[config.mk]
export PLATFORM = ihp-sg13g2
export DESIGN_NAME = pc_sequencer
export DESIGN_NICKNAME = d
export VERILOG_FILES = /design/src/rtl/pc_seq_pkg.sv /design/src/rtl/pc_target_adder.sv /design/src/rtl/pc_sequencer.sv
export SDC_FILE = /design/constraint.sdc
export NUM_CORES = 1
export LEC_CHECK = 0
export ABC_AREA = 1
export ABC_CLOCK_PERIOD_IN_PS = 3100
export BUFFER_PORTS_ARGS = -buffer_cell sg13g2_buf_2
export CAP_MARGIN = 15
export CORE_MARGIN = 25
export CORE_UTILIZATION = 52
export DETAILED_ROUTE_END_ITERATION = 10
export PLACE_DENSITY = 0.86
export SLEW_MARGIN = 20
export SYNTH_ARGS = -nofsm -noshare
export SYNTH_HDL_FRONTEND = slang
export SYNTH_SLANG_ARGS = --single-unit
[constraint.sdc]
create_clock -name Clock -period 3.1 [get_ports Clock]
set_input_delay 0.62 -clock Clock [delete_from_list [all_inputs] [get_ports Clock]]
set_output_delay 0.62 -clock Clock [all_outputs]
set_load 0.02 [all_outputs]
[src/rtl/pc_seq_pkg.sv]
// Shared definitions for the PC sequencer: FSM states and instruction sizing.
package pc_seq_pkg;

  typedef enum logic [1:0] {
    IDLE   = 2'd0,
    FETCH  = 2'd1,
    HALTED = 2'd2
  } pc_state_e;

  localparam int INSTR_BYTES  = 4;
  localparam int OFFSET_SHIFT = 2;

endpackage

[src/rtl/pc_target_adder.sv]
// Branch target computation: word offset scaled to bytes, 32-bit wrap-around.
module pc_target_adder
  import pc_seq_pkg::*;
(
  input  logic [31:0] BranchBase,
  input  logic [31:0] Offset,
  output logic [31:0] target
);

  assign target = BranchBase + (Offset << OFFSET_SHIFT);

endmodule

[src/rtl/pc_sequencer.sv]
// Program-counter sequencer: issues fetch requests, holds one pending branch
// target while a request is outstanding, and counts taken branches.
module pc_sequencer
  import pc_seq_pkg::*;
#(
  parameter logic [31:0] RESET_PC = 32'h0000_0000,
  parameter int          CNT_W    = 16
) (
  input  logic             Clock,
  input  logic             Reset_n,
  input  logic             BranchValid,
  input  logic             Branch,
  input  logic             Zero,
  input  logic [31:0]      BranchBase,
  input  logic [31:0]      Offset,
  input  logic             Stall,
  input  logic             Halt,
  input  logic             FetchReady,
  output logic             FetchValid,
  output logic [31:0]      FetchAddr,
  output logic             Redirected,
  output logic [CNT_W-1:0] TakenCount,
  output logic             Halted
);

  localparam logic [31:0] RESET_PC_AL = RESET_PC & 32'hFFFF_FFFC;

  pc_state_e        state_q, state_d;
  logic [31:0]      pc_q, pc_d;
  logic [31:0]      pend_q, pend_d;
  logic             pend_vld_q, pend_vld_d;
  logic             outst_q, outst_d;
  logic             redir_q, redir_d;
  logic [CNT_W-1:0] cnt_q, cnt_d;
  logic [31:0]      target;
  logic             taken;
  logic             fetch_valid;
  logic             accept;

  function automatic logic [CNT_W-1:0] sat_inc(input logic [CNT_W-1:0] v);
    return (&v) ? v : v + CNT_W'(1);
  endfunction

  pc_target_adder u_target (
    .BranchBase (BranchBase),
    .Offset     (Offset),
    .target     (target)
  );

  assign taken       = BranchValid & Branch & Zero;
  // An outstanding request stays presented until accepted; new ones need !Stall and !Halt.
  assign fetch_valid = (state_q == FETCH) & (outst_q | (~Stall & ~Halt));
  assign accept      = fetch_valid & FetchReady;

  always_comb begin
    state_d    = state_q;
    pc_d       = pc_q;
    pend_d     = pend_q;
    pend_vld_d = pend_vld_q;
    redir_d    = 1'b0;
    outst_d    = fetch_valid & ~FetchReady;
    cnt_d      = taken ? sat_inc(cnt_q) : cnt_q;

    if (accept) begin
      if (pend_vld_q) begin
        pc_d       = pend_q;
        pend_vld_d = 1'b0;
        redir_d    = 1'b1;
      end else begin
        pc_d = pc_q + 32'(INSTR_BYTES);
      end
    end

    // A held pending target is older and wins; later taken branches only count.
    if (taken && !pend_vld_q) begin
      if (fetch_valid && !FetchReady) begin
        pend_d     = target;
        pend_vld_d = 1'b1;
      end else begin
        pc_d    = target;
        redir_d = 1'b1;
      end
    end

    case (state_q)
      IDLE:    state_d = FETCH;
      FETCH:   if (Halt && (!outst_q || accept)) state_d = HALTED;
      HALTED:  if (!Halt) state_d = FETCH;
      default: state_d = IDLE;
    endcase
  end

  always_ff @(posedge Clock or negedge Reset_n) begin
    if (!Reset_n) begin
      state_q    <= IDLE;
      pc_q       <= RESET_PC_AL;
      pend_q     <= '0;
      pend_vld_q <= 1'b0;
      outst_q    <= 1'b0;
      redir_q    <= 1'b0;
      cnt_q      <= '0;
    end else begin
      state_q    <= state_d;
      pc_q       <= pc_d;
      pend_q     <= pend_d;
      pend_vld_q <= pend_vld_d;
      outst_q    <= outst_d;
      redir_q    <= redir_d;
      cnt_q      <= cnt_d;
    end
  end

  assign FetchValid = fetch_valid;
  assign FetchAddr  = pc_q;
  assign Redirected = redir_q;
  assign TakenCount = cnt_q;
  assign Halted     = (state_q == HALTED);

endmodule

[Word level (Yosys, flattened, before mapping)]
Index checks and enable logic that the tools add are counted.
Word-level totals
  bits of input ports: 72
  word-level logic and storage cells: 51
  register bits after elaboration: 85
Operators by class
  mux-type cells: 14
  reductions and logical operators: 12
  add/sub/neg operators: 3
  eq/ne operators: 4
  bitwise logic cells: 11
Operators with widths (number)
  2-to-1 mux 32 bit: 4
  adder 32 x 3 -> 32 bit (second input constant): 1
  adder 32 bit: 1
  adder 16 x 1 -> 16 bit (second input constant): 1
  AND reduction 16 bit: 1
  2-to-1 mux 1 bit: 7
  AND 1 bit: 6
  case mux 2 bit (3 select lines): 1
  AND reduction 2 bit: 3
  2-to-1 mux 2 bit: 2
  inverter 1 bit: 4
  logical AND 1 bit: 3
  zero test 1 bit: 3
  == test 2 x 1 -> 1 bit (second input constant): 1
  == test 2 bit (second input constant): 1
  zero test 2 bit: 1
  inequality test 2 x 1 -> 1 bit (second input constant): 1
  inequality test 2 bit (second input constant): 1
  logical OR 1 bit: 1
  bitwise OR 1 bit: 1

[Logic depth before layout (Yosys ltp)]
Gate-level depths: netlist of run 1.
  depth after elaboration: 9
  mapped depth: 34
  mapped depth without buffers: 34

[Hierarchy]
A second synthesis of run 1 with hierarchy kept.
Second synthesis, totals
  cells, all modules: 728
  area, all modules: 9835.1 um2
Modules (own cells, without submodules)
  pc_sequencer: times used 1, area each 7605.2 um2, cells each 479
  pc_target_adder: times used 1, area each 2229.9 um2, cells each 249

[Worst setup path after synthesis of run 1]
No wires, ideal clock.
  kind: flip-flop to flip-flop
  from: register pc_q[2] (netlist: FetchAddr[2])
  to: register pc_q[31] (netlist: FetchAddr[31])
  cell stages (with the launch flop): 27
  clock period less this slack: 2.821 ns
  data arrival time: 2.704 ns
  slack: 0.279 ns
  required time: 2.983 ns
  setup time: 0.117 ns
  path through: dfrbpq_1 -> nand3_1 -> inv_2 -> nand3_1 -> nor2_2 -> nand2_2 -> nor3_2 -> and2_2 -> nand3_1 -> nand2b_2 -> nor2_2 -> nand3_1 -> nor3_2 -> nand3_1 -> nor3_2 -> nand2_2 -> nor3_2 -> and2_1 -> buf_8 -> nand3_1 -> nor2_2 -> a21oi_1 -> nand2_1 -> nand3_1 -> o21ai_1 -> nand2_1 -> nand2_1
On the way
  word-level cells in the longest chain between the ends: 5
RTL lines
  from (decl): RTL line pc_sequencer.sv:29  | logic [31:0] pc_q, pc_d;
  from (signal assigned): RTL line pc_sequencer.sv:104  | pc_q <= pc_d;
  adder 32 x 3 -> 32 bit *: RTL line pc_sequencer.sv:70  | pc_d = pc_q + 32'(INSTR_BYTES);
  2-to-1 mux 32 bit *: RTL line pc_sequencer.sv:65  | if (pend_vld_q) begin
  2-to-1 mux 32 bit *: RTL line pc_sequencer.sv:64  | if (accept) begin
  2-to-1 mux 32 bit: RTL line pc_sequencer.sv:76  | if (fetch_valid && !FetchReady) begin
  2-to-1 mux 32 bit *: RTL line pc_sequencer.sv:75  | if (taken && !pend_vld_q) begin
  named net pc_d[31]: RTL line pc_sequencer.sv:29
Mark *: on every way through the listed nets, which the timed path passes. The rest lies on a longest branch.
A chain may end at the register's enable or synchronous reset.

[Final worst setup path of run 1]
Same ends and word-level chain as after synthesis.

==> results_dict.tcl, run 1 <==
set metrics [dict create \
    final_cells 873 \
    finalHoldViolations 0 \
    diodes 0 \
    crit_arrival_ns 3.13 \
    violations "max-fanout violations" \
    wl_metal3_mm 8.649 \
    nWellTaps 0 \
    cts_buffer_depth 2 \
    slew_viol_final 0 \
    antenna_found_initial 0 \
    clockRootBuffer "buf_4" \
    clock_latency_ns 0.34 \
    finalWirelength_mm 19.48 \
    grt_usage_pct 7.763 \
    hold_buffers 0 \
    seq_area_frac_synth_pct 43.83 \
    rows 35 \
    ioPinCount 123 \
    cts_tree "done" \
    status "finished, violations left" \
    grt_overflow 0 \
    fmax_mhz 343.9 \
    synth_nets 761 \
    whs_ns 0.2898 \
    syn_to_final_growth_pct 18.39 \
    leakagePower_nw 466.0 \
    fanout_violations 1 \
    clock-sinks 85 \
    fin_nets 936 \
    cp-end-kind "flop" \
    finalSetupViolCount 0 \
    die_area_um2 34290 \
    ys_warn_count 1 \
    finalSetupTns_ns 0 \
    crit_type "reg2reg" \
    fin_crit_ns 2.908 \
    critical_path_required_ns 3.32 \
    coreArea_um2 17780 \
    drc 0 \
    vias_per_cell 5.653 \
    dp_cells 830 \
    chipWidth_um 185.2 \
    grt_pass1_wl_mm 30.78 \
    drt-wirelength-per-cell_um 22.31 \
    drtPass1Iterations 4 \
    drtIter0Drc 226 \
    peakVddDrop_uv 6995 \
    final_antenna_net_count 0 \
    period_share_pct 93.81 \
    metal2_length_mm 10.32 \
    cts_made_buffers 17 \
    max_cap_violations 0 \
    crit_path_start_kind "flop" \
    grt_max_degree 17 \
    synth_cell_types 31 \
    grt_pass1_vias 4846 \
    skew_ns 0.004148 \
    syn_area_um2 9500 \
    postSynthAreaPerCell_um2 13.79 \
    dr_wl_metal4_um 510 \
    gp_congestion 0.5520 \
    drive_gt1_share_pct 17.87 \
    syn_inst 689 \
    utilization_pct 63.26 \
    cts.clk_slew.worst_paths_ns 0.03 \
    io_buffer_count 120 \
    tightest_slew_ns 0.3493 \
    hold_path_class "reg2reg" \
    power.density_nw_per_um2 361.8 \
    hpwl_mm 15.74 \
    htreeDepth 4 \
    slew-limit-headroom_pct 86.07 \
    final_common_cell "nand2_1" \
    worstPathMaxFanout 5 \
    dieHeight_um 185.2 \
    num_vias 4935 \
    initial_utilization_pct 53.43 \
    ys_ff_latch 85 \
    layout_common_cells "nand2_1, buf_2, nor2_1, dfrbpq_1, inv_1" \
]
## per-stage QoR
step / cell area (um2) / setup slack, ns / power, mW
floorplan: 9500 / 0.2794 / 2.961
global placement: 10680 / 0.09497 / 3.353
detailed placement: 10680 / 0.07310 / 3.397
CTS: 11130 / 0.08539 / 4.085
global route: 11250 / -0.04086 / 4.299
finish: 11250 / 0.1919 / 4.069
## flip-flops by register name (all words and copies together), names as in the netlist
signal      count
outst_q         1
pend_vld_q      1
TakenCount     16
pend_q         32
Redirected      1
state_q         2
FetchAddr      32
## cell families after synthesis
kind of cell	count (synthesis)	synth area share (%)
xor gates and xnor gates	46	7.029
and+or+nand+nor	323	27.24
buffers and inverters	92	6.379
DFF	85	43.83
AOI/OAI and AO/OA	140	14.95
muxes	3	0.5730
## power by group
part | internal [mW] | switching (mW)
clock | 0.400 | 0.282
sequential | 2.09 | 0.210
combinational | 0.457 | 0.630
## per-layer routing
layer   share of wire [%]  GRT usage [%]  up-vias
Metal5                  0              0        -
Metal4                2.6        0.02641        0
Metal3                 44          12.41      114
Metal2                 53          19.37     2130
Metal1                  -              -     2691
## cell type report
class / count / area (um2)
clock buffers: 17 / 391.9
clock inverters: 11 / 59.88
fillers: 956 / 6534
inverters: 71 / 390.1
multi-input cells: 512 / 4732
flip-flops and latches: 85 / 4168
repair buffers: 177 / 1506
## timing repair
action / in CTS / in global routing
gates resized for setup: 0 / 3
setup endpoints to repair: 0 / 2
setup buffers: 0 / 15
endpoints found under the hold margin: 0 / 0
## critical path, cell delays in order (launching register included)
cell	delay [ns]
dfrbpq_2	0.21
nand3_1	0.12
inv_2	0.05
nand3_1	0.12
nor2_2	0.12
nand2_2	0.09
nor3_2	0.12
and2_2	0.15
nand3_1	0.09
nand2b_2	0.15
nor2_2	0.10
nand3_1	0.12
nor3_2	0.11
nand3_1	0.14
nor3_2	0.16
nand2_2	0.10
nor3_2	0.14
and2_2	0.16
nand3_1	0.13
nor2_2	0.08
a21oi_1	0.07
nand2_1	0.04
nand3_1	0.07
o21ai_1	0.05
nand2_1	0.06
nand2_1	0.04
## cells in the mapped netlist
library cell | n | area [um2]
nand2_1 | 140 | 1016
nor2_1 | 88 | 638.7
dfrbpq_1 | 85 | 4164
a21oi_1 | 72 | 653.2
inv_1 | 69 | 375.6
o21ai_1 | 33 | 299.4
nand3_1 | 26 | 235.9
xor2_1 | 25 | 362.9
a221oi_1 | 23 | 333.8
or2_1 | 22 | 199.6
xnor2_1 | 21 | 304.8
buf_1 | 16 | 116.1
nand2b_1 | 13 | 117.9
a22oi_1 | 10 | 108.5
nor2b_1 | 8 | 72.58
nand3b_1 | 4 | 50.80
nor3_1 | 4 | 36.29
nor3_2 | 4 | 65.32
buf_8 | 3 | 70.76
mux2_1 | 3 | 54.43
nand2_2 | 3 | 32.66
nor2_2 | 3 | 32.66
a21o_1 | 2 | 25.40
and2_1 | 2 | 18.14
buf_4 | 2 | 29.03
inv_2 | 2 | 14.52
nand4_1 | 2 | 21.77
and2_2 | 1 | 10.89
and3_1 | 1 | 12.70
nand2b_2 | 1 | 14.52
nor4_1 | 1 | 10.89
## worst paths after layout
kind                                            startpoint                    endpoint  slack, ns  depth (start not counted)
worst max register to register      FetchAddr[2]$_DFF_PN0_     FetchAddr[31]$_DFF_PN0_       0.19                         25
min in group asynchronous                          Reset_n       pend_q[5]$_DFFE_PN0P_       0.53                          1
worst min-delay path            TakenCount[13]$_DFFE_PN0P_  TakenCount[13]$_DFFE_PN0P_       0.29                          1
max in group asynchronous                          Reset_n     FetchAddr[25]$_DFF_PN0_       1.78                          4
worst max-delay path                FetchAddr[2]$_DFF_PN0_     FetchAddr[31]$_DFF_PN0_       0.19                         25
worst min register to register  TakenCount[13]$_DFFE_PN0P_  TakenCount[13]$_DFFE_PN0P_       0.29                          1
No activity file was read; power rests on OpenSTA's default activity.
==> run 2: changes to the inputs <==
CORE_MARGIN = not set   (was 25)
RECOVER_POWER = 50   (was not set)
==> results_dict.tcl, run 2 (synthesis gave the netlist of run 1 again) <==
set metrics [dict create \
    status "finished, violations left" \
    violations "max-fanout violations" \
    drive_gt1_share_pct 14.78 \
    ioPinCount 123 \
    cts_made_buffers 17 \
    critical_path_required_ns 3.32 \
    grt_overflow 0 \
    skew_ns 0.004110 \
    rows 35 \
    drt-wirelength-per-cell_um 20.92 \
    final_cells 873 \
    crit_path_start_kind "flop" \
    tightest_slew_ns 0.3258 \
    power.density_nw_per_um2 359.9 \
    crit_arrival_ns 3.13 \
    place_area_um2 10690 \
    nWellTaps 0 \
    leakagePower_nw 467.3 \
    p_int_mw 2.926 \
    dp_slack_ns 0.03792 \
    hold_buffers 0 \
    fillers 983 \
    fin_nets 936 \
    clock-sinks 85 \
    period_share_pct 93.75 \
    clockRootBuffer "buf_4" \
    max_cap_violations 0 \
    peakVddDrop_uv 3896 \
    finalSetupTns_ns 0 \
    hold_path_class "reg2reg" \
    finalWirelength_mm 18.26 \
    finalHoldViolations 0 \
    drc 0 \
    utilization_pct 62.76 \
    fanout_violations 1 \
    cts_buffer_depth 2 \
    antenna_found_initial 0 \
    crit_type "reg2reg" \
    htreeDepth 4 \
    hpwl_mm 14.45 \
    swShare_pct 27.39 \
    chipWidth_um 170.2 \
    dp_cells 831 \
    dieHeight_um 170.2 \
    diodes 0 \
    layout_common_cells "nand2_1, buf_2, nor2_1, dfrbpq_1" \
    num_vias 4824 \
    grt_max_degree 17 \
    p_sw_mw 1.104 \
    final_antenna_net_count 0 \
    io_buffer_count 120 \
    initial_utilization_pct 53.24 \
    grt_usage_pct 8.577 \
    cts.clk_slew.worst_paths_ns 0.04 \
    cp-end-kind "flop" \
    p_comb_share_pct 26.0 \
    power_frac_seq_pct 56.9 \
    vias_per_cell 5.526 \
    die_area_um2 28960 \
    worstPathMaxFanout 5 \
    fin_crit_ns 2.906 \
    final_common_cell "nand2_1" \
    coreArea_um2 17840 \
    drtIter0Drc 364 \
    final_area_um2 11200 \
    syn_to_final_growth_pct 17.88 \
    finalSetupViolCount 0 \
    power_frac_clock_pct 17.1 \
    slew-limit-headroom_pct 87.01 \
    cts_tree "done" \
    drtPass1Iterations 5 \
    clock_latency_ns 0.33 \
    gp_congestion 0.5255 \
    slew_viol_final 0 \
    grt_pass1_wl_mm 29.40 \
    fin_ws_ns 0.1937 \
    fmax_mhz 344.1 \
    grt_pass1_vias 4887 \
]
==> run 2: final cells by class <==
type,instances,area (um2),area share [%]
clock inverters,11,59.88,0.5347
clock buffers,17,391.9,3.500
inverters,71,390.1,3.483
repair buffers,177,1461,13.04
multi-input cells,512,4732,42.26
flip-flops and latches,85,4164,37.18
==> run 2: what timing repair did <==
item	in CTS	in global routing
gates resized for setup	0	1
setup buffers	0	14
endpoints found under the setup margin	0	3
==> run 2: metrics by stage <==
stage | total power, mW | hold WS, ns
after floorplan | 2.961 | 0.2685
after global placement | 3.336 | 0.2797
after detailed placement | 3.375 | 0.2852
after CTS | 4.071 | 0.2952
after global routing | 4.254 | 0.3031
final | 4.030 | 0.2876
==> run 2: worst max-delay path: stages, from the launching register on <==
cell and delay (ns):
dfrbpq_1 0.22, nand3_1 0.13, inv_2 0.05, nand3_1 0.13, nor2_2 0.13, nand2_2 0.08, nor3_2 0.12, and2_2 0.16
nand3_1 0.11, nand2b_2 0.16, nor2_2 0.08, nand3_1 0.13, nor3_2 0.11, nand3_1 0.13, nor3_2 0.17, nand2_2 0.10
nor3_2 0.11, and2_2 0.16, nand3_1 0.12, nor2_2 0.08, a21oi_1 0.07, nand2_1 0.04, nand3_1 0.07, o21ai_1 0.05
nand2_1 0.06, nand2_1 0.04
==> run 2: power by group through the flow <==
stage / sequential, mW / combinational (mW) / clock (mW)
3_3_place_gp: 2.30 / 1.04 / 0
2_1_floorplan: 2.38 / 0.579 / 0
4_1_cts: 2.30 / 1.08 / 0.700
5_1_grt: 2.33 / 1.17 / 0.745
3_5_place_dp: 2.31 / 1.07 / 0
6_report: 2.29 / 1.05 / 0.689
==> run 2: path summary, 6_finish.rpt <==
path,endpoint,from,slack [ns],cells past startpoint
max reg2reg,FetchAddr[31]$_DFF_PN0_,FetchAddr[2]$_DFF_PN0_,0.19,25
min,TakenCount[13]$_DFFE_PN0P_,TakenCount[13]$_DFFE_PN0P_,0.29,1
max,FetchAddr[31]$_DFF_PN0_,FetchAddr[2]$_DFF_PN0_,0.19,25
min in group asynchronous,pend_q[2]$_DFFE_PN0P_,Reset_n,0.61,1
max in group asynchronous,FetchAddr[19]$_DFF_PN0_,Reset_n,1.74,4
min reg2reg,TakenCount[13]$_DFFE_PN0P_,TakenCount[13]$_DFFE_PN0P_,0.29,1
==> run 2: layer usage <==
| layer | routed length [um] | global-route usage [%] |
|---|---|---|
| Metal5 | 0 | 0 |
| Metal4 | 346 | 0.06289 |
| Metal3 | 7986 | 13.81 |
| Metal2 | 9927 | 21.19 |
==> run 3: changes to the inputs <==
REMOVE_ABC_BUFFERS = 1   (was not set)
==> results_dict.tcl, run 3 (synthesis gave the netlist of run 1 again) <==
set metrics [dict create \
    drt-wirelength-per-cell_um 21.44 \
    hold_depth 2 \
    hold_start "pend_q[3]$_DFFE_PN0P_" \
    critPathMostFrequentCell "nand3_1" \
    rr_endpoint "FetchAddr[31]$_DFF_PN0_" \
    dp_slack_ns -0.0007852 \
    rows 35 \
    power.density_nw_per_um2 359.2 \
    grt_max_degree 17 \
    r2r_cells 25 \
    nWellTaps 0 \
    initial_utilization_pct 53.24 \
    grt_overflow 0 \
    finalSetupViolCount 0 \
    grt_usage_pct 8.791 \
    cts.clk_slew.worst_paths_ns 0.03 \
    drive_gt1_share_pct 16.61 \
    finalHoldViolations 0 \
    leakagePower_nw 463.5 \
    vias_per_cell 5.605 \
    ff2ff_setup_slack_ns 0.05 \
    peakVddDrop_uv 3789 \
    hold_path_class "reg2reg" \
    cp_slowest_cell "dfrbpq_2" \
    clock_latency_ns 0.33 \
    drtIter0Drc 291 \
    critical_path_required_ns 3.32 \
    worstPathMaxFanout 5 \
    fin_nets 948 \
    gp_congestion 0.5106 \
    tightest_slew_ns 0.3813 \
    slew_viol_final 0 \
    clockRootBuffer "buf_4" \
    startpoint "FetchAddr[4]$_DFF_PN0_" \
    rsz0062_at_grt "true" \
    fin_crit_ns 3.052 \
    drc 0 \
    worst_r2r_startpoint "FetchAddr[4]$_DFF_PN0_" \
    htreeDepth 4 \
    cts_buffer_depth 2 \
    utilization_pct 63.45 \
    dieHeight_um 170.2 \
    coreArea_um2 17840 \
    antenna_found_initial 0 \
    period_share_pct 98.45 \
    crit_path_start_kind "flop" \
    cpPeakStageDelay_ns 0.20 \
    violations "max-fanout violations" \
    whs_ns 0.2945 \
    skew_ns 0.003911 \
    clock-sinks 85 \
    finalWirelength_mm 18.98 \
    diodes 0 \
    ioPinCount 123 \
    final_common_cell "nand2_1" \
    crit_arrival_ns 3.27 \
    final_area_um2 11320 \
    layout_common_cells "nand2_1, buf_2, nor2_1, dfrbpq_1" \
    die_area_um2 28960 \
    status "finished, violations left" \
    grt_pass1_wl_mm 29.75 \
    setup.worst_path.end "FetchAddr[31]$_DFF_PN0_" \
    multi_input_area_um2 4737 \
    place_area_um2 10700 \
    slew-limit-headroom_pct 84.79 \
    fmax_mhz 327.6 \
    io_buffer_count 120 \
    cts_made_buffers 17 \
    final_antenna_net_count 0 \
    crit_type "reg2reg" \
    num_vias 4960 \
    cts_tree "done" \
    fin_ws_ns 0.04794 \
    finalSetupTns_ns 0 \
    grt_pass1_vias 4915 \
    fanout_violations 1 \
    fillers 959 \
    syn_to_final_growth_pct 19.18 \
    hpwl_mm 15.03 \
    drtPass1Iterations 4 \
    max_cap_violations 0 \
    chipWidth_um 170.2 \
    register_area_um2 4169 \
    cp-end-kind "flop" \
]
run 3: what timing repair did:
item	in CTS	in global routing
resized for setup	0	6
hold buffers	0	0
setup buffers	0	24
endpoints found under the setup margin	0	3
run 3: per-stage QoR:
| step | power (mW) | instances |
|---|---|---|
| after floorplan | 2.936 | 668 |
| after global placement | 3.341 | 833 |
| after detailed placement | 3.385 | 833 |
| after CTS | 4.074 | 861 |
| after global routing | 4.287 | 885 |
| final | 4.067 | 885 |
run 3: how the worst min path moves through the flow:
stage	endpoint
floorplan	pend_q[4]$_DFFE_PN0P_
global placement	TakenCount[9]$_DFFE_PN0P_
detailed placement	TakenCount[11]$_DFFE_PN0P_
CTS	pend_q[3]$_DFFE_PN0P_
global route	pend_q[3]$_DFFE_PN0P_
finish	pend_q[3]$_DFFE_PN0P_
run 3: final cells by class:
type                       instances  area share, %
multi-input combinational        512          41.84
sequential                        85          36.83
timing repair buffer             189          13.88
clock buffer                      17          3.462
inverter                          71          3.462
clock inverter                    11         0.5288
run 3: metal layers:
layer   track usage, %  vias up  wire length, um
Metal5               0        -               31
Metal4               0        5              590
Metal3           14.04       96             8348
Metal2           21.93     2152            10010
Metal1               -     2707                -
run 3: critical path: cells and delay by family, from the launching register on:
family / cells / cell delay (ns)
and+or+nand+nor: 22 / 2.55
DFF: 1 / 0.20
AOI/OAI and AO/OA: 2 / 0.13
buffers and inverters: 1 / 0.05
run 3: report_power, final:
part           internal, mW  switching, mW
combinational         0.459          0.629
clock                 0.400          0.287
sequential             2.09          0.202
total                  2.95           1.12
